**src/rtl/bht_ctrl.sv**
```systemverilog
// Branch history table of 2-bit saturating counters: init sweep, predict lookups and
// read-modify-write updates on one table port. Define BHT_STATS_EN for upd_cnt/skip_cnt.
module bht_ctrl #(
  parameter int unsigned IDX_W      = 6,
  parameter logic [1:0]  INIT_STATE = 2'b01
) (
  input  logic             clk,
  input  logic             reset,
  input  logic             pred_req,
  input  logic [IDX_W-1:0] pred_idx,
  output logic             pred_ready,
  output logic             pred_vld,
  output logic             pred_taken,
  input  logic             upd_req,
  input  logic [IDX_W-1:0] upd_idx,
  input  logic             upd_torn,
  output logic             upd_ready,
`ifdef BHT_STATS_EN
  output logic             busy,
  output logic [15:0]      upd_cnt,
  output logic [15:0]      skip_cnt
`else
  output logic             busy
`endif
);

  localparam int unsigned DEPTH = 1 << IDX_W;

  localparam logic [1:0] StInit  = 2'd0;
  localparam logic [1:0] StIdle  = 2'd1;
  localparam logic [1:0] StUpdRd = 2'd2;
  localparam logic [1:0] StUpdWr = 2'd3;

  logic [1:0]       table_q [DEPTH];
  logic [1:0]       state_q, state_d;
  logic [IDX_W-1:0] ptr_q, ptr_d;
  logic             last_upd_q, last_upd_d;
  logic             pred_vld_q, pred_vld_d;
  logic             pred_taken_q, pred_taken_d;
  logic [IDX_W-1:0] upd_idx_q, upd_idx_d;
  logic             upd_torn_q, upd_torn_d;
  logic [1:0]       hold_q, hold_d;

  logic             idle, grant_pred, grant_upd;
  logic             wr_skip;
  logic [1:0]       ctr_next;
  logic             tbl_we;
  logic [IDX_W-1:0] tbl_waddr;
  logic [1:0]       tbl_wdata;

  // Arbitration: with both pending, update wins unless it won the previous grant.
  assign idle       = (state_q == StIdle);
  assign pred_ready = idle && (!upd_req || last_upd_q);
  assign upd_ready  = idle && (!pred_req || !last_upd_q);
  assign grant_pred = pred_req && pred_ready;
  assign grant_upd  = upd_req && upd_ready;
  assign busy       = (state_q == StInit);
  assign pred_vld   = pred_vld_q;
  assign pred_taken = pred_taken_q;

  always_comb begin
    wr_skip  = ((hold_q == 2'b00) && !upd_torn_q) || ((hold_q == 2'b11) && upd_torn_q);
    ctr_next = upd_torn_q ? hold_q + 2'd1 : hold_q - 2'd1;
  end

  always_comb begin
    tbl_we    = 1'b0;
    tbl_waddr = ptr_q;
    tbl_wdata = INIT_STATE;
    if (state_q == StInit) begin
      tbl_we = 1'b1;
    end else if ((state_q == StUpdWr) && !wr_skip) begin
      tbl_we    = 1'b1;
      tbl_waddr = upd_idx_q;
      tbl_wdata = ctr_next;
    end
  end

  // Table contents are deliberately not reset; the init sweep rewrites every entry.
  always_ff @(posedge clk) begin
    if (tbl_we) begin
      table_q[tbl_waddr] <= tbl_wdata;
    end
  end

  always_comb begin
    state_d      = state_q;
    ptr_d        = ptr_q;
    last_upd_d   = last_upd_q;
    upd_idx_d    = upd_idx_q;
    upd_torn_d   = upd_torn_q;
    hold_d       = hold_q;
    pred_vld_d   = grant_pred;
    pred_taken_d = grant_pred ? table_q[pred_idx][1] : pred_taken_q;
    case (state_q)
      StInit: begin
        ptr_d = ptr_q + IDX_W'(1);
        if (&ptr_q) begin
          state_d = StIdle;
        end
      end
      StIdle: begin
        if (grant_upd) begin
          upd_idx_d  = upd_idx;
          upd_torn_d = upd_torn;
          last_upd_d = 1'b1;
          state_d    = StUpdRd;
        end else if (grant_pred) begin
          last_upd_d = 1'b0;
        end
      end
      StUpdRd: begin
        hold_d  = table_q[upd_idx_q];
        state_d = StUpdWr;
      end
      StUpdWr: state_d = StIdle;
      default: state_d = StInit;
    endcase
  end

  always_ff @(posedge clk or posedge reset) begin
    if (reset) begin
      state_q      <= StInit;
      ptr_q        <= '0;
      last_upd_q   <= 1'b0;
      pred_vld_q   <= 1'b0;
      pred_taken_q <= 1'b0;
      upd_idx_q    <= '0;
      upd_torn_q   <= 1'b0;
      hold_q       <= 2'b00;
    end else begin
      state_q      <= state_d;
      ptr_q        <= ptr_d;
      last_upd_q   <= last_upd_d;
      pred_vld_q   <= pred_vld_d;
      pred_taken_q <= pred_taken_d;
      upd_idx_q    <= upd_idx_d;
      upd_torn_q   <= upd_torn_d;
      hold_q       <= hold_d;
    end
  end

`ifdef BHT_STATS_EN
  logic [15:0] upd_cnt_q, skip_cnt_q;

  always_ff @(posedge clk or posedge reset) begin
    if (reset) begin
      upd_cnt_q  <= 16'd0;
      skip_cnt_q <= 16'd0;
    end else if (state_q == StInit) begin
      upd_cnt_q  <= 16'd0;
      skip_cnt_q <= 16'd0;
    end else if (state_q == StUpdWr) begin
      upd_cnt_q <= upd_cnt_q + 16'd1;
      if (wr_skip) begin
        skip_cnt_q <= skip_cnt_q + 16'd1;
      end
    end
  end

  assign upd_cnt  = upd_cnt_q;
  assign skip_cnt = skip_cnt_q;
`endif

endmodule

```
**config.mk**
```make
export PLATFORM = asap7
export DESIGN_NAME = bht_ctrl
export DESIGN_NICKNAME = d
export VERILOG_FILES = /design/src/rtl/bht_ctrl.sv
export SDC_FILE = /design/constraint.sdc
export NUM_CORES = 1
export LEC_CHECK = 0
export ABC_AREA = 0
export BUFFER_PORTS_ARGS = -buffer_cell BUFx2_ASAP7_75t_R
export CORE_ASPECT_RATIO = 2
export CORE_UTILIZATION = 57
export CORNER = BC
export DETAILED_ROUTE_END_ITERATION = 16
export HOLD_SLACK_MARGIN = 12.0
export MAX_ROUTING_LAYER = M5
export PLACE_DENSITY = 0.91
export SLEW_MARGIN = 20
export SYNTH_ARGS = -nofsm -noshare
export SYNTH_HDL_FRONTEND = slang
export SYNTH_SLANG_ARGS = --single-unit
```
**constraint.sdc**
```tcl
# times in ps, capacitances in fF
create_clock -name clk -period 230 [get_ports clk]
set_clock_uncertainty 5 [all_clocks]
set_input_delay 46 -clock clk [delete_from_list [all_inputs] [get_ports clk]]
set_output_delay 46 -clock clk [all_outputs]
set_load 5 [all_outputs]
```
**asap7_excerpts/config.mk**
```make
# From asap7/config.mk (excerpt)
# The design's config.mk overrides what is set with ?=.
export DONT_USE_CELLS          = *x1p*_ASAP7* *xp*_ASAP7*
export DONT_USE_CELLS          += SDF* ICG*
export IO_PLACER_H             ?= M4
export IO_PLACER_V             ?= M5
export PLACE_DENSITY ?= 0.60
export MIN_ROUTING_LAYER       ?= M2
export MIN_CLK_ROUTING_LAYER   ?= M4
export MAX_ROUTING_LAYER       ?= M7
```
**asap7_excerpts/tech.lef**
```lef
# From asap7/lef/asap7_tech_1x_201209.lef (excerpt)
LAYER M1
  TYPE ROUTING ;
  DIRECTION VERTICAL ;
  PITCH 0.036 ;
  WIDTH 0.018 ;
END M1
LAYER M2
  TYPE ROUTING ;
  DIRECTION HORIZONTAL ;
  WIDTH 0.018 ;
  PITCH 0.045 0.036 ;
END M2
LAYER M3
  TYPE ROUTING ;
  DIRECTION VERTICAL ;
  PITCH 0.036 ;
  WIDTH 0.018 ;
END M3
LAYER M4
  TYPE ROUTING ;
  DIRECTION HORIZONTAL ;
  PITCH 0.048 ;
  WIDTH 0.024 ;
END M4
LAYER M5
  TYPE ROUTING ;
  DIRECTION VERTICAL ;
  PITCH 0.048 ;
  WIDTH 0.024 ;
END M5
LAYER M6
  TYPE ROUTING ;
  DIRECTION HORIZONTAL ;
  PITCH 0.064 ;
  WIDTH 0.032 ;
END M6
LAYER M7
  TYPE ROUTING ;
  DIRECTION VERTICAL ;
  PITCH 0.064 ;
  WIDTH 0.032 ;
  TYPE ROUTING ;
  DIRECTION VERTICAL ;
END M7
# From asap7/lef/asap7sc7p5t_28_R_1x_220121a.lef (excerpt)
SITE asap7sc7p5t
  CLASS CORE ;
  SIZE 0.054 BY 0.270 ;
END asap7sc7p5t
```
**asap7_excerpts/setRC.tcl**
```tcl
# From asap7/setRC.tcl (excerpt)
# Resistance in kohm and capacitance in fF, per um of wire. Final timing uses extracted values instead.
set_layer_rc -layer M2 -resistance 4.62311E-02 -capacitance 1.84542E-01
set_layer_rc -layer M3 -resistance 3.63251E-02 -capacitance 1.53955E-01
set_layer_rc -layer M4 -resistance 2.03083E-02 -capacitance 1.89434E-01
set_layer_rc -layer M5 -resistance 1.93005E-02 -capacitance 1.71593E-01
set_layer_rc -layer M6 -resistance 1.18619E-02 -capacitance 1.76146E-01
set_layer_rc -layer M7 -resistance 1.25311E-02 -capacitance 1.47030E-01
set_wire_rc -signal -resistance 3.23151E-02 -capacitance 1.73323E-01
set_wire_rc -clock -resistance 5.13971E-02 -capacitance 1.44549E-01
```
**asap7_excerpts/cells.lib**
```liberty
/* An excerpt, not the whole library; the values are those that the flow read. It holds, for a
   selection of cell families, the type with the most instances after synthesis of run 1. Some cells
   of the worst setup path after synthesis of run 1 are included. Delay tables are given for some
   arcs of that path, cut to the rows and columns near its slews and loads. Where several tables fit
   an arc's edges, the slowest sets its delay; tables that set no delay on this path are left out.
   All files have the units and conditions of the first. Everything else is left out. */
/* asap7/lib/NLDM/asap7sc7p5t_AO_RVT_FF_nldm_211120.lib.gz */
library (asap7sc7p5t_AO_RVT_FF_nldm_211120) {
  delay_model : table_lookup;
  capacitive_load_unit (1,ff);
  leakage_power_unit : "1pW";
  time_unit : "1ps";
  voltage_unit : "1V";
  input_threshold_pct_fall : 50;
  input_threshold_pct_rise : 50;
  nom_temperature : 0;
  nom_voltage : 0.77;
  output_threshold_pct_fall : 50;
  output_threshold_pct_rise : 50;
  slew_lower_threshold_pct_fall : 10;
  slew_lower_threshold_pct_rise : 10;
  slew_upper_threshold_pct_fall : 90;
  slew_upper_threshold_pct_rise : 90;
  operating_conditions (PVT_0P77V_0C) {
    process : 1;
    temperature : 0;
    voltage : 0.77;
  }
  lu_table_template (delay_template_7x7_x1) {
    variable_1 : input_net_transition;
    variable_2 : total_output_net_capacitance;
  }
  cell (AO21x1_ASAP7_75t_R) {
    area : 0.08748;
    pin (Y) {
      direction : output;
      function : "(A1 * A2) + (B)";
      max_capacitance : 46.08;
      timing () {
        related_pin : "A2";
        timing_sense : positive_unate;
        timing_type : combinational;
        cell_fall (delay_template_7x7_x1) {
          index_1 ("5, 10");
          index_2 ("0.72, 1.44");
          values ( \
            "13.5205, 15.6911", \
            "14.8948, 17.0571" \
          );
        }
      }
    }
    pin (A1) {
      direction : input;
      capacitance : 0.620008;
      rise_capacitance : 0.620008;
      fall_capacitance : 0.611597;
    }
    pin (A2) {
      direction : input;
      capacitance : 0.634173;
      rise_capacitance : 0.634173;
      fall_capacitance : 0.634001;
    }
    pin (B) {
      direction : input;
      capacitance : 0.634463;
      rise_capacitance : 0.626818;
      fall_capacitance : 0.634463;
    }
  }
}
/* asap7/lib/NLDM/asap7sc7p5t_OA_RVT_FF_nldm_211120.lib.gz */
library (asap7sc7p5t_OA_RVT_FF_nldm_211120) {
  lu_table_template (delay_template_7x7_x1) {
    variable_1 : input_net_transition;
    variable_2 : total_output_net_capacitance;
  }
  cell (OA21x2_ASAP7_75t_R) {
    area : 0.10206;
    leakage_power () {
      value : 118.393;
    }
    pin (Y) {
      direction : output;
      function : "(A1 * B) + (A2 * B)";
      max_capacitance : 92.16;
      timing () {
        related_pin : "B";
        timing_sense : positive_unate;
        timing_type : combinational;
        when : "(A1 * !A2)";
        cell_rise (delay_template_7x7_x1) {
          index_1 ("10, 20");
          index_2 ("1.44, 2.88");
          values ( \
            "17.1387, 19.688", \
            "18.9316, 21.4773" \
          );
        }
      }
    }
    pin (A1) {
      direction : input;
      capacitance : 0.618357;
      rise_capacitance : 0.61012;
      fall_capacitance : 0.618357;
    }
    pin (A2) {
      direction : input;
      capacitance : 0.64849;
      rise_capacitance : 0.64849;
      fall_capacitance : 0.648421;
    }
    pin (B) {
      direction : input;
      capacitance : 0.636321;
      rise_capacitance : 0.636321;
      fall_capacitance : 0.629252;
    }
  }
}
/* asap7/lib/NLDM/asap7sc7p5t_SIMPLE_RVT_FF_nldm_211120.lib.gz */
library (asap7sc7p5t_SIMPLE_RVT_FF_nldm_250407) {
  lu_table_template (delay_template_7x7) {
    variable_1 : input_net_transition;
    variable_2 : total_output_net_capacitance;
  }
  cell (NAND2x1_ASAP7_75t_R) {
    area : 0.08748;
    cell_leakage_power : 73.0228;
    leakage_power () {
      value : 73.0228;
    }
    pin (Y) {
      direction : output;
      function : "(!A) + (!B)";
      max_capacitance : 46.08;
    }
    pin (A) {
      direction : input;
      capacitance : 1.07898;
      rise_capacitance : 1.07898;
      fall_capacitance : 1.04531;
    }
    pin (B) {
      direction : input;
      capacitance : 1.08055;
      rise_capacitance : 1.07894;
      fall_capacitance : 1.08055;
    }
  }
  cell (OR3x1_ASAP7_75t_R) {
    area : 0.08748;
    pin (Y) {
      direction : output;
      function : "(A) + (B) + (C)";
      max_capacitance : 46.08;
      timing () {
        related_pin : "A";
        timing_sense : positive_unate;
        timing_type : combinational;
        cell_fall (delay_template_7x7) {
          index_1 ("5, 10, 20");
          index_2 ("0.72, 1.44");
          values ( \
            "17.9991, 20.5635", \
            "19.2306, 21.7854", \
            "22.079, 24.6317" \
          );
        }
      }
    }
    pin (A) {
      direction : input;
      capacitance : 0.653695;
      rise_capacitance : 0.653695;
      fall_capacitance : 0.652467;
    }
    pin (B) {
      direction : input;
      capacitance : 0.613187;
      rise_capacitance : 0.60146;
      fall_capacitance : 0.613187;
    }
    pin (C) {
      direction : input;
      capacitance : 0.646268;
      rise_capacitance : 0.633163;
      fall_capacitance : 0.646268;
    }
  }
}
/* asap7/lib/NLDM/asap7sc7p5t_SEQ_RVT_FF_nldm_220123.lib */
library (asap7sc7p5t_SEQ_RVT_FF_nldm_220123) {
  lu_table_template (delay_template_7x7) {
    variable_1 : input_net_transition;
    variable_2 : total_output_net_capacitance;
  }
  cell (DFFASRHQNx1_ASAP7_75t_R) {
    area : 0.37908;
    pin (QN) {
      direction : output;
      function : "IQN";
      max_capacitance : 46.08;
      timing () {
        related_pin : "CLK";
        timing_sense : non_unate;
        timing_type : rising_edge;
        cell_fall (delay_template_7x7) {
          index_1 ("5, 10, 20");
          index_2 ("2.88, 5.76, 11.52");
          values ( \
            "46.7566, 56.3899, 71.9257", \
            "48.2945, 57.9249, 73.4601", \
            "51.0991, 60.73, 76.2625" \
          );
        }
      }
    }
    pin (CLK) {
      direction : input;
      capacitance : 0.503152;
      rise_capacitance : 0.503152;
      fall_capacitance : 0.502958;
    }
    pin (D) {
      direction : input;
      capacitance : 0.623429;
      rise_capacitance : 0.623429;
      fall_capacitance : 0.620511;
    }
    pin (RESETN) {
      direction : input;
      capacitance : 0.802909;
      rise_capacitance : 0.802909;
      fall_capacitance : 0.800303;
    }
    pin (SETN) {
      direction : input;
      capacitance : 1.16446;
      rise_capacitance : 1.16211;
      fall_capacitance : 1.16446;
    }
    ff (IQN,IQNN) {
      clear : "!SETN";
      clocked_on : "CLK";
      next_state : "!D";
      preset : "!RESETN";
    }
  }
  cell (DFFHQNx1_ASAP7_75t_R) {
    area : 0.2916;
    leakage_power () {
      value : 150.698;
    }
    pin (QN) {
      direction : output;
      function : "IQN";
      max_capacitance : 46.08;
    }
    pin (CLK) {
      direction : input;
      capacitance : 0.52201;
      rise_capacitance : 0.517449;
      fall_capacitance : 0.52201;
    }
    pin (D) {
      direction : input;
      capacitance : 0.62135;
      rise_capacitance : 0.62135;
      fall_capacitance : 0.619256;
    }
    ff (IQN,IQNN) {
      clocked_on : "CLK";
      next_state : "!D";
    }
  }
}
```
[After elaboration in Yosys (flattened, before gate mapping)]
Memories as Yosys holds them, arrays and structs flattened. A register that Yosys moved wholly into a read port is not among the register bits.
Cells that the tools add are included.
Storage, ports and cells
  bits in registers: 17
  bits in writable memories: 128
  output and inout port bits: 5
  logic and storage cells: 52
  memories kept: 1
Memory list
  table_q: depth 64, width 2, rd ports 2, clocked after memory_dff 2, write ports 1, line 34  | logic [1:0] table_q [DEPTH];
Cells by class
  add/subtract/negate cells: 3
  eq/ne operators: 6
  muxes and demuxes: 14
  reduce and logical (&&, ||, !) cells: 22
Operators by type and width (count)
  $mux 6: 2
  $mux 2: 5
  $pmux 2 s4: 1
  $logic_and 1x1->1: 7
  $add 6x1->6 const B: 1
  $eq 2x2->1 const B: 3
  $mux 1: 6
  $reduce_and 2->1: 3
  $reduce_and 6->1: 1
  $logic_not 1->1: 5
  $logic_not 2->1: 2
  $ne 2x1->1 const B: 2
  $logic_or 1x1->1: 3
  $add 2x1->2 const B: 1
  $eq 2x1->1 const B: 1
  $reduce_bool 2->1: 1
  $sub 2x1->2 const B: 1

[Depth between registers and ports, before layout]
Gate-level depths: netlist of run 1.
  depth after elaboration: 9
  depth in mapped cells: 12
  mapped depth without buffers: 7

[Worst setup path after synthesis of run 1]
Ideal clock, no wire load.
  kind: reg2reg
  start point: register state_q[1]
  end point: memory table_q[40][0]
  arrival time: 240.2 ps
  required time: 209.9 ps
  path slack: -30.3 ps
  cell stages (with the launch flop): 12
  path buffers: 5
  period minus slack after synthesis: 260.3 ps
  cell sequence: DFFASRHQNx1 OR2x2 BUFx6f OR3x1 BUFx6f AO21x1 BUFx6f OR3x1 BUFx6f BUFx6f OAI21x1 OA21x2
On the way
  longest elaborated chain between the ends: 6
  elaborated cells between the ends (all ways): 11
Ends and longest elaborated chain
  start: declaration: line 35  | logic [1:0] state_q, state_d;
  start signal: assignment: line 123  | state_q <= StInit;
  start signal: assignment: line 132  | state_q <= state_d;
  $eq 2x2->1: line 72  | end else if ((state_q == StUpdWr) && !wr_skip) begin
  $logic_and 1x1->1: line 72
  $mux 1: line 72
  $mux 1: line 70  | if (state_q == StInit) begin
  $mux 1: line 81  | if (tbl_we) begin
  $mux 1 (not written as such): line 82  | table_q[tbl_waddr] <= tbl_wdata;
  end: declaration: line 34
Parallel ways exist; a longest one is shown, timed or not.

[The excerpt's cells in the synthesized netlist of run 1]
Instances and area
  OA21x2: count 139, area of all instances 14.186 sq um
  DFFHQNx1: count 128, area of all instances 37.325 sq um
  NAND2x1: count 97, area of all instances 8.486 sq um
  OR3x1: count 55, area of all instances 4.811 sq um
  AO21x1: count 50, area of all instances 4.374 sq um
  DFFASRHQNx1: count 20, area of all instances 7.582 sq um
  types not in the excerpt (31): count 508, area of all instances 50.141 sq um
  all cells: count 997, area of all instances 126.904 sq um

[Worst setup path after synthesis of run 1, arc by arc]
Ideal clock, no wire load.
Launch
  kind: reg2reg
  launch clock arrival: 0.0 ps
Arc by arc
  DFFASRHQNx1: pins CLK->QN, transitions rise->fall, input transition 0.0 ps, fanout 6, output load 4.51 fF, arc delay 50.7 ps
  OR2x2: pins B->Y, transitions fall->fall, input transition 34.6 ps, fanout 1, output load 1.33 fF, arc delay 23.9 ps
  BUFx6f: pins A->Y, transitions fall->fall, input transition 8.5 ps, fanout 9, output load 7.00 fF, arc delay 15.1 ps
  OR3x1: pins A->Y, transitions fall->fall, input transition 9.4 ps, fanout 1, output load 1.33 fF, arc delay 21.2 ps
  BUFx6f: pins A->Y, transitions fall->fall, input transition 11.8 ps, fanout 8, output load 6.40 fF, arc delay 15.8 ps
  AO21x1: pins A2->Y, transitions fall->fall, input transition 8.9 ps, fanout 1, output load 1.33 fF, arc delay 16.4 ps
  BUFx6f: pins A->Y, transitions fall->fall, input transition 10.5 ps, fanout 10, output load 6.26 fF, arc delay 15.4 ps
  OR3x1: pins C->Y, transitions fall->fall, input transition 8.8 ps, fanout 1, output load 1.33 fF, arc delay 22.6 ps
  BUFx6f: pins A->Y, transitions fall->fall, input transition 12.0 ps, fanout 9, output load 6.92 fF, arc delay 16.2 ps
  BUFx6f: pins A->Y, transitions fall->fall, input transition 9.4 ps, fanout 10, output load 10.79 fF, arc delay 17.2 ps
  OAI21x1: pins A2->Y, transitions fall->rise, input transition 12.6 ps, fanout 1, output load 0.64 fF, arc delay 9.0 ps
  OA21x2: pins B->Y, transitions rise->rise, input transition 15.6 ps, fanout 1, output load 0.62 fF, arc delay 16.7 ps
At the end point
  arrival time: 240.2 ps
  required time: 209.9 ps
  path slack: -30.3 ps

==> results of run 1 <==
[cell families (layout without fill, tap and decap cells)]
| family | after synthesis | after routing | share of synthesized area [%] |
|---|---|---|---|
| buf+inv | 162 | 295 | 8.81 |
| simple gates | 306 | 308 | 21.8 |
| flops | 148 | 148 | 35.4 |
| compound gates | 374 | 375 | 33.2 |
| other cells | 1 | 20 | 0.0345 |
| xor+xnor | 6 | 6 | 0.758 |
[worst paths after layout]
check / to / slack (ps) / cells past startpoint / start
max: hold_q[0] / -23 / 9 / upd_idx_q[0]
min: upd_torn_q / 16 / 4 / upd_torn
max reg2reg: hold_q[0] / -23 / 9 / upd_idx_q[0]
min reg2reg: table_q[12][1] / 34 / 1 / table_q[12][1]
max in group asynchronous: ptr_q[5] / 175 / 3 / reset
min in group asynchronous: upd_idx_q[2] / 18 / 3 / reset
[flip-flops by register name (all words and copies together) (netlist names)]
register	count
ptr_q	6
hold_q	2
last_upd_q	1
state_q	2
pred_vld	1
pred_taken	1
upd_idx_q	6
table_q	128
upd_torn_q	1
[power breakdown]
| part | internal, mW | switching [mW] |
|---|---|---|
| Combinational | 1.87 | 1.94 |
| Clock | 0.528 | 0.406 |
| Sequential | 1.55 | 0.288 |
| Total | 3.95 | 2.63 |
[cell type report]
class                           count  share of cell area [%]
Clock buffer                       24                    2.87
Clock inverter                      7                   0.367
Inverter                           76                    2.25
Multi-Input combinational cell    689                    48.2
Sequential cell                   148                    29.7
Tap cell                          154                    2.97
Tie cell                           20                   0.579
Timing Repair Buffer              188                    13.0
[per-stage QoR]
| stage | cell area [sq um] | hold WS [ps] | TNS (ps) |
|---|---|---|---|
| floorplan | 129 | 31.6 | -2316 |
| global placement | 138 | 33.6 | -2231 |
| detailed placement | 138 | 33.8 | -2643 |
| CTS | 148 | 14.7 | -1165 |
| global route | 151 | 13.4 | -2317 |
| finish | 151 | 15.7 | -2091 |
[worst max-delay path, cell delays in order (launching register included)]
cell and delay (ps):
DFFASRHQNx1 52, BUFx6f 23, BUFx12f 18, BUFx6f 17, OR2x2 18, OAI21x1 5, AO221x1 23, OA22x2 20
OA211x2 21, OA211x2 21
[repair_timing]
item                                    in CTS  in global routing
setup buffers                               19                 13
pin swaps                                   36                 24
hold buffers                                24                  0
resized for setup                           37                 32
endpoints found under the hold margin       30                  0
cloned                                       6                  6
endpoints found under the setup margin     133                133
[metal layers]
metal | track usage, % | up-vias
M1 | - | 3741
M2 | 24.0 | 5678
M3 | 33.8 | 1050
M4 | 1.93 | 188
M5 | 4.26 | 0
M6 | - | 0
M7 | - | -
[layout by cell type (no fill, tap or decap), drive strengths merged, types with 34 or more instances in the layout]
cell type / Yosys / routed
AO21: 51 / 52
BUF: 86 / 212
DFFHQN: 128 / 128
INV: 76 / 83
NAND2: 97 / 97
NOR2: 71 / 71
OA21: 139 / 139
OA211: 64 / 64
OAI21: 63 / 63
OR2: 34 / 34
OR3: 62 / 64
==> run_results.csv, run 1 <==
group,metric,value,unit
status,status,"finished with violations",
status,violations,"negative setup slack",
sta,fin_crit,253,ps
clock_tree,cts_max_path_buffers,2,
yosys,synth_top_area_share,29.4,%
layout,stdcell_count,1306,
routing,routed-via-count,10700,
run,maxCapViolCount,0,
clock_tree,htree_num_levels,4,
routing,wl_m3,2020,microns
layout,regArea,44.9,sq um
die,placementRows,77,
die,initial_core_util,58.3,%
min_path,worst_hold_path_type,"input port to flip-flop",
clock_tree,clkLatencyLatePin,66,ps
global_routing,grt_use_total,17.5,%
die,io_pins,22,
placed_design,dp_cells,1208,
sta,hold_viol,0,
sta,max_freq,3950,MHz
sta,setup_ws,-23.0,ps
die,die_y,23.1,microns
clock_tree,cts_tree,"done",
yosys,ys_ff_latch,148,
global_routing,grt_pass1_wl,4920,microns
yosys,synth_flop_cell,"DFFHQNx1",
layout,drive_gt1_share,46.3,%
pwr,ir_drop,12.6,mV
yosys,ys_types,37,
routing,firstDrtPassIters,4,
sta,setup_viol,134,
pwr,power_density,43600,mW/mm^2
setup_path,cp.arrival,297,ps
routing,drcViolationCount,0,
setup_path,path_class,"flip-flop to flip-flop",
layout,nFillCells,813,
clock_tree,cts-root-buf,"BUFx4",
clock_tree,cts_made_buffers,17,
global_routing,overflow,0,
sta,fin_crit_sh,110,%
placed_design,io_buffer_count,21,
die,core_area,218,sq um
sta,slew_headroom,60.0,%
yosys,synth_warnings,1,
pwr,leakage,103,nW
clock_tree,clock_sinks,148,
placed_design,routabilityCongestion,0.691,
routing,highest_layer,"M5",
placed_design,dpl.hpwl,2220,microns
yosys,syn-instance-count,997,
yosys,yosys.area.top_type,"DFFHQNx1",
setup_path,critPathLaunchType,"flip-flop",
pwr,finalPower,6.58,mW
yosys,seq_area_frac_synth,35.4,%
yosys,synth.most_common_cell,"OA21x2",
global_routing,grt_max_degree,29,
yosys,synthArstFlopShare,13.5,%
layout,multi_input_area,72.8,sq um
setup_path,worstPathRequired,274,ps
routing,ant_nets,0,
routing,wire_per_inst,2.75,microns
die,die-area,290,sq um
setup_path,crit_fanout,8,
sta,worst_pin_slew,128,ps
layout,final_util,69.3,%
placed_design,pre_cts_ws,-26.8,ps
layout,area_growth,19.0,%
yosys,synthTopCellsByArea,"DFFHQNx1, OA21x2, NAND2x1",
routing,wl_m4,421,microns
sta,grt_setup_unrepaired,"yes",
yosys,syn_area_per_cell,0.127,sq um
layout,final_nets,1157,
yosys,synthTopCellsByCount,"OA21x2, DFFHQNx1, NAND2x1, INVx1, NOR2x1",
layout,diodes,0,
routing,totalWireLength,3590,microns
routing,avgViaCountPerCell,8.16,
die,die_w,12.6,microns
sta,final-max-slew-violation-count,0,
routing,drt_iter0_markers,293,
routing,wl_m2,906,microns
clock_tree,path_clk_slew,15,ps
global_routing,first_global_vias,9254,
yosys,synth_area,127,sq um
setup_path,critPathCaptureType,"flip-flop",
Note: power is estimated with default switching activity, not from simulation.
==> inputs of run 2 (changes only) <==
--- a/config.mk
+++ b/config.mk
@@ -6,11 +6,12 @@
 export NUM_CORES = 1
 export LEC_CHECK = 0
 export ABC_AREA = 0
-export BUFFER_PORTS_ARGS = -buffer_cell BUFx2_ASAP7_75t_R
 export CORE_ASPECT_RATIO = 2
-export CORE_UTILIZATION = 57
+export CORE_MARGIN = 1
+export CORE_UTILIZATION = 58
 export CORNER = BC
 export DETAILED_ROUTE_END_ITERATION = 16
+export DONT_BUFFER_PORTS = 1
 export HOLD_SLACK_MARGIN = 12.0
 export MAX_ROUTING_LAYER = M5
 export PLACE_DENSITY = 0.91
==> run 2 against run 1 <==
The flow still finishes with violations (negative setup slack). Hold slack worse by 0.63 ps. Total power up 6.0%. Non-clock buffer count up 11. Count of clock-buffer cells in the layout up 5. Sequential share of layout area down 0.60 points.
==> run_results.csv, run 2 (same netlist as run 1, synthesis figures left out) <==
group,metric,value,unit
layout,largest_reg_flops,128,
layout,reg.largest.list,"table_q (128), ptr_q (6), upd_idx_q (6)",
routing,wire_per_inst,3.14,microns
routing,ant_nets,0,
layout,area_growth,21.4,%
sta,slew_headroom,77.5,%
sta,max_freq,3730,MHz
setup_path,worstPathRequired,280,ps
status,violations,"negative setup slack",
layout,regArea,44.9,sq um
die,die-area,286,sq um
global_routing,grt_use_total,21.0,%
clock_tree,path_clk_slew,13,ps
placed_design,pre_cts_ws,-20.0,ps
sta,grt_setup_unrepaired,"yes",
setup_path,critPathCaptureType,"flip-flop",
die,die_w,12.5,microns
sta,setup_viol,135,
min_path,worst_hold_path_type,"input port to flip-flop",
clock_tree,cts-root-buf,"BUFx4",
sta,setup_ws,-37.8,ps
placed_design,routabilityCongestion,0.705,
layout,drive_gt1_share,46.4,%
routing,drt_iter0_markers,367,
die,die_y,22.9,microns
sta,final-max-slew-violation-count,0,
layout,layout_commonest_cell,"OA21x2",
setup_path,crit_fanout,5,
routing,drcViolationCount,0,
setup_path,slowest_stage,"DFFASRHQNx1",
setup_path,critPathLaunchType,"flip-flop",
routing,firstDrtPassIters,4,
layout,diodes,0,
setup_path,critPathMaxStageDelay,56,ps
setup_path,critPathTopFamily,"simple AND/OR/NAND/NOR gates",
setup_path,worstPathCellList,"BUFx3 > OR3x1 > AND4x1 > AO21x2 > OR3x2 > BUFx6f > BUFx12f > OA21x2 > AOI21x1",
sta,hold_viol,0,
setup_path,path_class,"flip-flop to flip-flop",
layout,final_nets,1166,
placed_design,dpl.hpwl,2190,microns
die,placementRows,77,
setup_path,path_buf_inv,3,
clock_tree,htree_num_levels,4,
layout,layout_common_cells,"OA21x2, DFFHQNx1, NAND2x1",
sta,fin_crit_sh,116,%
pwr,ir_drop,13.9,mV
sta,fin_crit,268,ps
die,io_pins,22,
global_routing,grt_max_degree,65,
run,maxCapViolCount,0,
global_routing,grt_pass1_wl,5570,microns
layout,regMostFlops,"table_q",
routing,routed-via-count,11200,
clock_tree,cts_tree,"done",
pwr,leakage,110,nW
sta,worst_pin_slew,72.1,ps
clock_tree,cts_max_path_buffers,2,
global_routing,overflow,0,
layout,nFillCells,677,
clock_tree,clkLatencyLatePin,66,ps
status,status,"finished with violations",
clock_tree,clock_sinks,148,
die,initial_core_util,58.6,%
global_routing,first_global_vias,9905,
routing,totalWireLength,4130,microns
placed_design,io_buffer_count,0,
clock_tree,cts_made_buffers,17,
pwr,power_density,45300,mW/mm^2
routing,avgViaCountPerCell,8.52,
die,core_area,217,sq um
setup_path,cp.arrival,318,ps
layout,multi_input_area,72.6,sq um
sta,finalSetupTns,-3781,ps
[run 2: changes by cell type in the layout (fill, tap and decap cells not counted), sizes merged]
cell,change
OR3,-1
INV,-4
BUF,+16
AO21,-1
[run 2: report_power, final]
group          total, mW  switching (mW)  internal [mW]
sequential          1.85           0.306           1.55
combinational       4.02            2.03           1.99
clock               1.10           0.410          0.691
[run 2: worst paths after layout]
path	end	slack [ps]	depth (start not counted)	startpoint
max in group asynchronous	ptr_q[4]	172	5	reset
min reg2reg	table_q[21][1]	34	1	table_q[21][1]
max reg2reg	table_q[21][0]	-38	9	hold_q[1]
min	upd_idx_q[5]	15	4	upd_idx[5]
max	table_q[21][0]	-38	9	hold_q[1]
min in group asynchronous	pred_vld	24	5	reset
[run 2: area by class of cell]
cell class | instances | area share (%)
Sequential cell | 148 | 29.1
Tap cell | 154 | 2.91
Tie cell | 20 | 0.568
Multi-Input combinational cell | 687 | 47.1
Inverter | 76 | 2.19
Clock buffer | 29 | 3.71
Timing Repair Buffer | 199 | 14.2
Clock inverter | 3 | 0.170
[run 2: metal layers]
| layer | share of wire (%) | routed length (microns) | track usage (%) |
|---|---|---|---|
| M2 | 23 | 956 | 27.6 |
| M3 | 54 | 2230 | 36.4 |
| M4 | 13 | 553 | 4.39 |
| M5 | 9.3 | 385 | 9.67 |
| M6 | 0 | 0 | - |
| M7 | 0 | 0 | - |
[run 2: timing repair]
action                     in CTS  in global routing
hold buffers                   35                  0
setup buffers                  26                 11
pin swaps                      59                 41
hold endpoints to repair       32                  0
setup endpoints to repair     133                134
gates resized for setup        93                 36
cloned                         20                  3
[run 2: worst reg2reg max path, stage by stage, from the launching register on]
cell and delay [ps]:
DFFASRHQNx1 56, BUFx3 23, OR3x1 27, AND4x1 22, AO21x2 27, OR3x2 34
BUFx6f 19, BUFx12f 15, OA21x2 20, AOI21x1 9
[run 2: metrics by stage]
| step | utilization [%] | cell area, sq um | instances | hold slack (ps) | power, mW |
|---|---|---|---|---|---|
| 4_1_cts | 70.0 | 152 | 1302 | 12.1 | 6.62 |
| 3_3_place_gp | 62.8 | 136 | 1189 | 33.5 | 5.04 |
| 3_5_place_dp | 62.8 | 136 | 1189 | 33.9 | 5.10 |
| 2_1_floorplan | - | 129 | 1016 | 31.6 | 4.51 |
| 6_report | 71.1 | 154 | 1316 | 15.0 | 6.97 |
| 5_1_grt | 71.1 | 154 | 1316 | 12.3 | 7.03 |
==> inputs of run 3 (changes only) <==
--- a/config.mk
+++ b/config.mk
@@ -7,7 +7,7 @@
 export LEC_CHECK = 0
 export ABC_AREA = 0
 export CORE_ASPECT_RATIO = 2
-export CORE_MARGIN = 1
+export CORE_MARGIN = 3
 export CORE_UTILIZATION = 58
 export CORNER = BC
 export DETAILED_ROUTE_END_ITERATION = 16
@@ -15,6 +15,7 @@
 export HOLD_SLACK_MARGIN = 12.0
 export MAX_ROUTING_LAYER = M5
 export PLACE_DENSITY = 0.91
+export REMOVE_ABC_BUFFERS = 1
 export SLEW_MARGIN = 20
 export SYNTH_ARGS = -nofsm -noshare
 export SYNTH_HDL_FRONTEND = slang
==> run 3 against run 2 <==
The flow still finishes with violations (negative setup slack). Largest power group unchanged. Register-to-register slack improved by 16 ps. Non-clock buffer count decreased by 46. Cell count decreased by 3.6%. Total power decreased by 6.0%. Via count decreased by 8.8%. Clock power about the same.
==> run_results.csv, run 3 (same netlist as run 1, synthesis figures left out) <==
group,metric,value,unit
global_routing,grt_use_total,11.8,%
status,violations,"negative setup slack",
sta,fin_crit,252,ps
setup_path,crit_fanout,6,
pwr,ir_drop,21.3,mV
setup_path,critPathCaptureType,"flip-flop",
min_path,worst_hold_path_type,"input port to flip-flop",
routing,firstDrtPassIters,5,
routing,totalWireLength,3440,microns
sta,grt_setup_unrepaired,"yes",
layout,largest_reg_flops,128,
placed_design,routabilityCongestion,0.709,
layout,nFillCells,802,
global_routing,grt_max_degree,65,
setup_path,critPathLaunchType,"flip-flop",
die,die-area,443,sq um
routing,routed-via-count,10200,
die,die_y,26.9,microns
routing,drt_iter0_markers,249,
routing,avgViaCountPerCell,8.07,
routing,drcViolationCount,0,
setup_path,cp.arrival,298,ps
layout,stdcell_count,1268,
run,maxCapViolCount,0,
layout,drive_gt1_share,43.5,%
die,io_pins,22,
placed_design,dpl.hpwl,2120,microns
global_routing,overflow,0,
sta,worst_pin_slew,139,ps
sta,hold_viol,0,
layout,layout_commonest_cell,"OA21x2",
placed_design,dp_cells,1167,
setup_path,path_class,"flip-flop to flip-flop",
sta,slew_headroom,56.4,%
pwr,leakage,103,nW
global_routing,grt_pass1_wl,5090,microns
clock_tree,htree_num_levels,4,
clock_tree,cts_made_buffers,17,
layout,area_growth,17.0,%
sta,setup_ws,-21.8,ps
global_routing,first_global_vias,9359,
routing,wire_per_inst,2.71,microns
sta,hold_ws,15.3,ps
layout,reg.largest.list,"table_q (128), ptr_q (6), upd_idx_q (6)",
clock_tree,cts-root-buf,"BUFx4",
setup_path,critPathMaxStageDelay,50,ps
routing,ant_nets,0,
layout,final_nets,1120,
clock_tree,clkLatencyLatePin,66,ps
sta,setup_viol,131,
min_path,holdPathStages,4,
sta,final-max-slew-violation-count,0,
clock_tree,path_clk_slew,12,ps
die,die_w,16.5,microns
status,status,"finished with violations",
layout,layout_common_cells,"OA21x2, DFFHQNx1, NAND2x1",
die,placementRows,76,
clock_tree,clock_sinks,148,
pwr,power_density,44100,mW/mm^2
setup_path,cpMostUsedCell,"OR3x2",
layout,diodes,0,
sta,max_freq,3970,MHz
setup_path,reg2regPathDepth,8,
sta,fin_crit_sh,109,%
die,initial_core_util,59.3,%
placed_design,io_buffer_count,0,
die,core_area,214,sq um
setup_path,worstPathRequired,276,ps
clock_tree,cts_max_path_buffers,2,
setup_path,worstPathCellList,"BUFx3 > OR3x1 > AND4x1 > AO21x2 > OR3x2 > BUFx6f > OR3x2 > OAI21x1",
clock_tree,cts_tree,"done",
layout,regMostFlops,"table_q",
setup_path,slowest_stage,"DFFASRHQNx1",
## run 3: cell count changes in the layout (fill, tap and decap cells not counted), moves of 2 or more
cell	previous run	this run
BUFx6f	72	51
BUFx3	81	61
NOR2x1	55	61
NOR2x2	16	10
BUFx12	1	5
BUFx2	39	35
BUFx4f	11	7
INVx1	73	75
NAND2x1	94	92
NAND2x2	3	5
OR3x2	13	11
## run 3: timing repair
| action | 4_1_cts | 5_1_grt |
|---|---|---|
| setup endpoints to repair | 131 | 133 |
| setup buffers | 12 | 3 |
| hold buffers | 32 | 0 |
| pin swaps | 47 | 31 |
| gates resized for setup | 90 | 22 |
| cloned | 19 | 3 |
| endpoints found under the hold margin | 32 | 0 |
## run 3: critical path, delay by kind of cell, from the launching register on
kind / cells / cell delay [ps]
AND/OR/NAND/NOR: 4 / 109
flip-flops: 1 / 50
buffers and inverters: 2 / 39
AO/OA/AOI/OAI: 2 / 33
## run 3: final timing paths
kind	from	endpoint	slack [ps]
max	hold_q[0]	table_q[51][1]	-22
min	upd_idx[1]	upd_idx_q[1]	15
max reg2reg	hold_q[0]	table_q[51][1]	-22
min reg2reg	table_q[11][1]	table_q[11][1]	34
max in group asynchronous	reset	ptr_q[2]	184
min in group asynchronous	reset	upd_idx_q[1]	15
## run 3: through the flow
stage / cell area (sq um) / setup TNS [ps] / setup WS, ps / util [%] / total power [mW]
after floorplan: 120 / -33049 / -347 / - / 4.12
after global placement: 133 / -2030 / -20.4 / 62.3 / 4.89
after global routing: 149 / -2393 / -24.9 / 69.4 / 6.66
after detailed placement: 133 / -2464 / -25.2 / 62.3 / 4.93
final: 149 / -2001 / -21.8 / 69.4 / 6.55
after CTS: 147 / -797 / -11.6 / 68.8 / 6.37
## run 3: cell type report
cell class	count	area [sq um]	share of cell area [%]
inverter	76	3.34	2.25
clock inverter	3	0.248	0.167
multi-input combinational	687	72.1	48.6
timing repair buffer	153	16.7	11.3
tap	152	4.43	2.98
tie	20	0.875	0.589
sequential	148	44.9	30.2
clock buffer	29	5.86	3.95
## run 3: routing by layer
metal / share of wire [%] / GRT usage [%] / wire, microns
M4: 12 / 2.03 / 406
M6: 0 / - / 0
M7: 0 / - / 0
M2: 26 / 16.0 / 898
M3: 56 / 21.5 / 1920
M5: 6.3 / 3.65 / 218
## run 3: where the power goes
part           switching, mW  internal, mW
Sequential             0.292          1.55
Combinational           1.85          1.76
Clock                  0.396         0.717
Total                   2.54          4.02
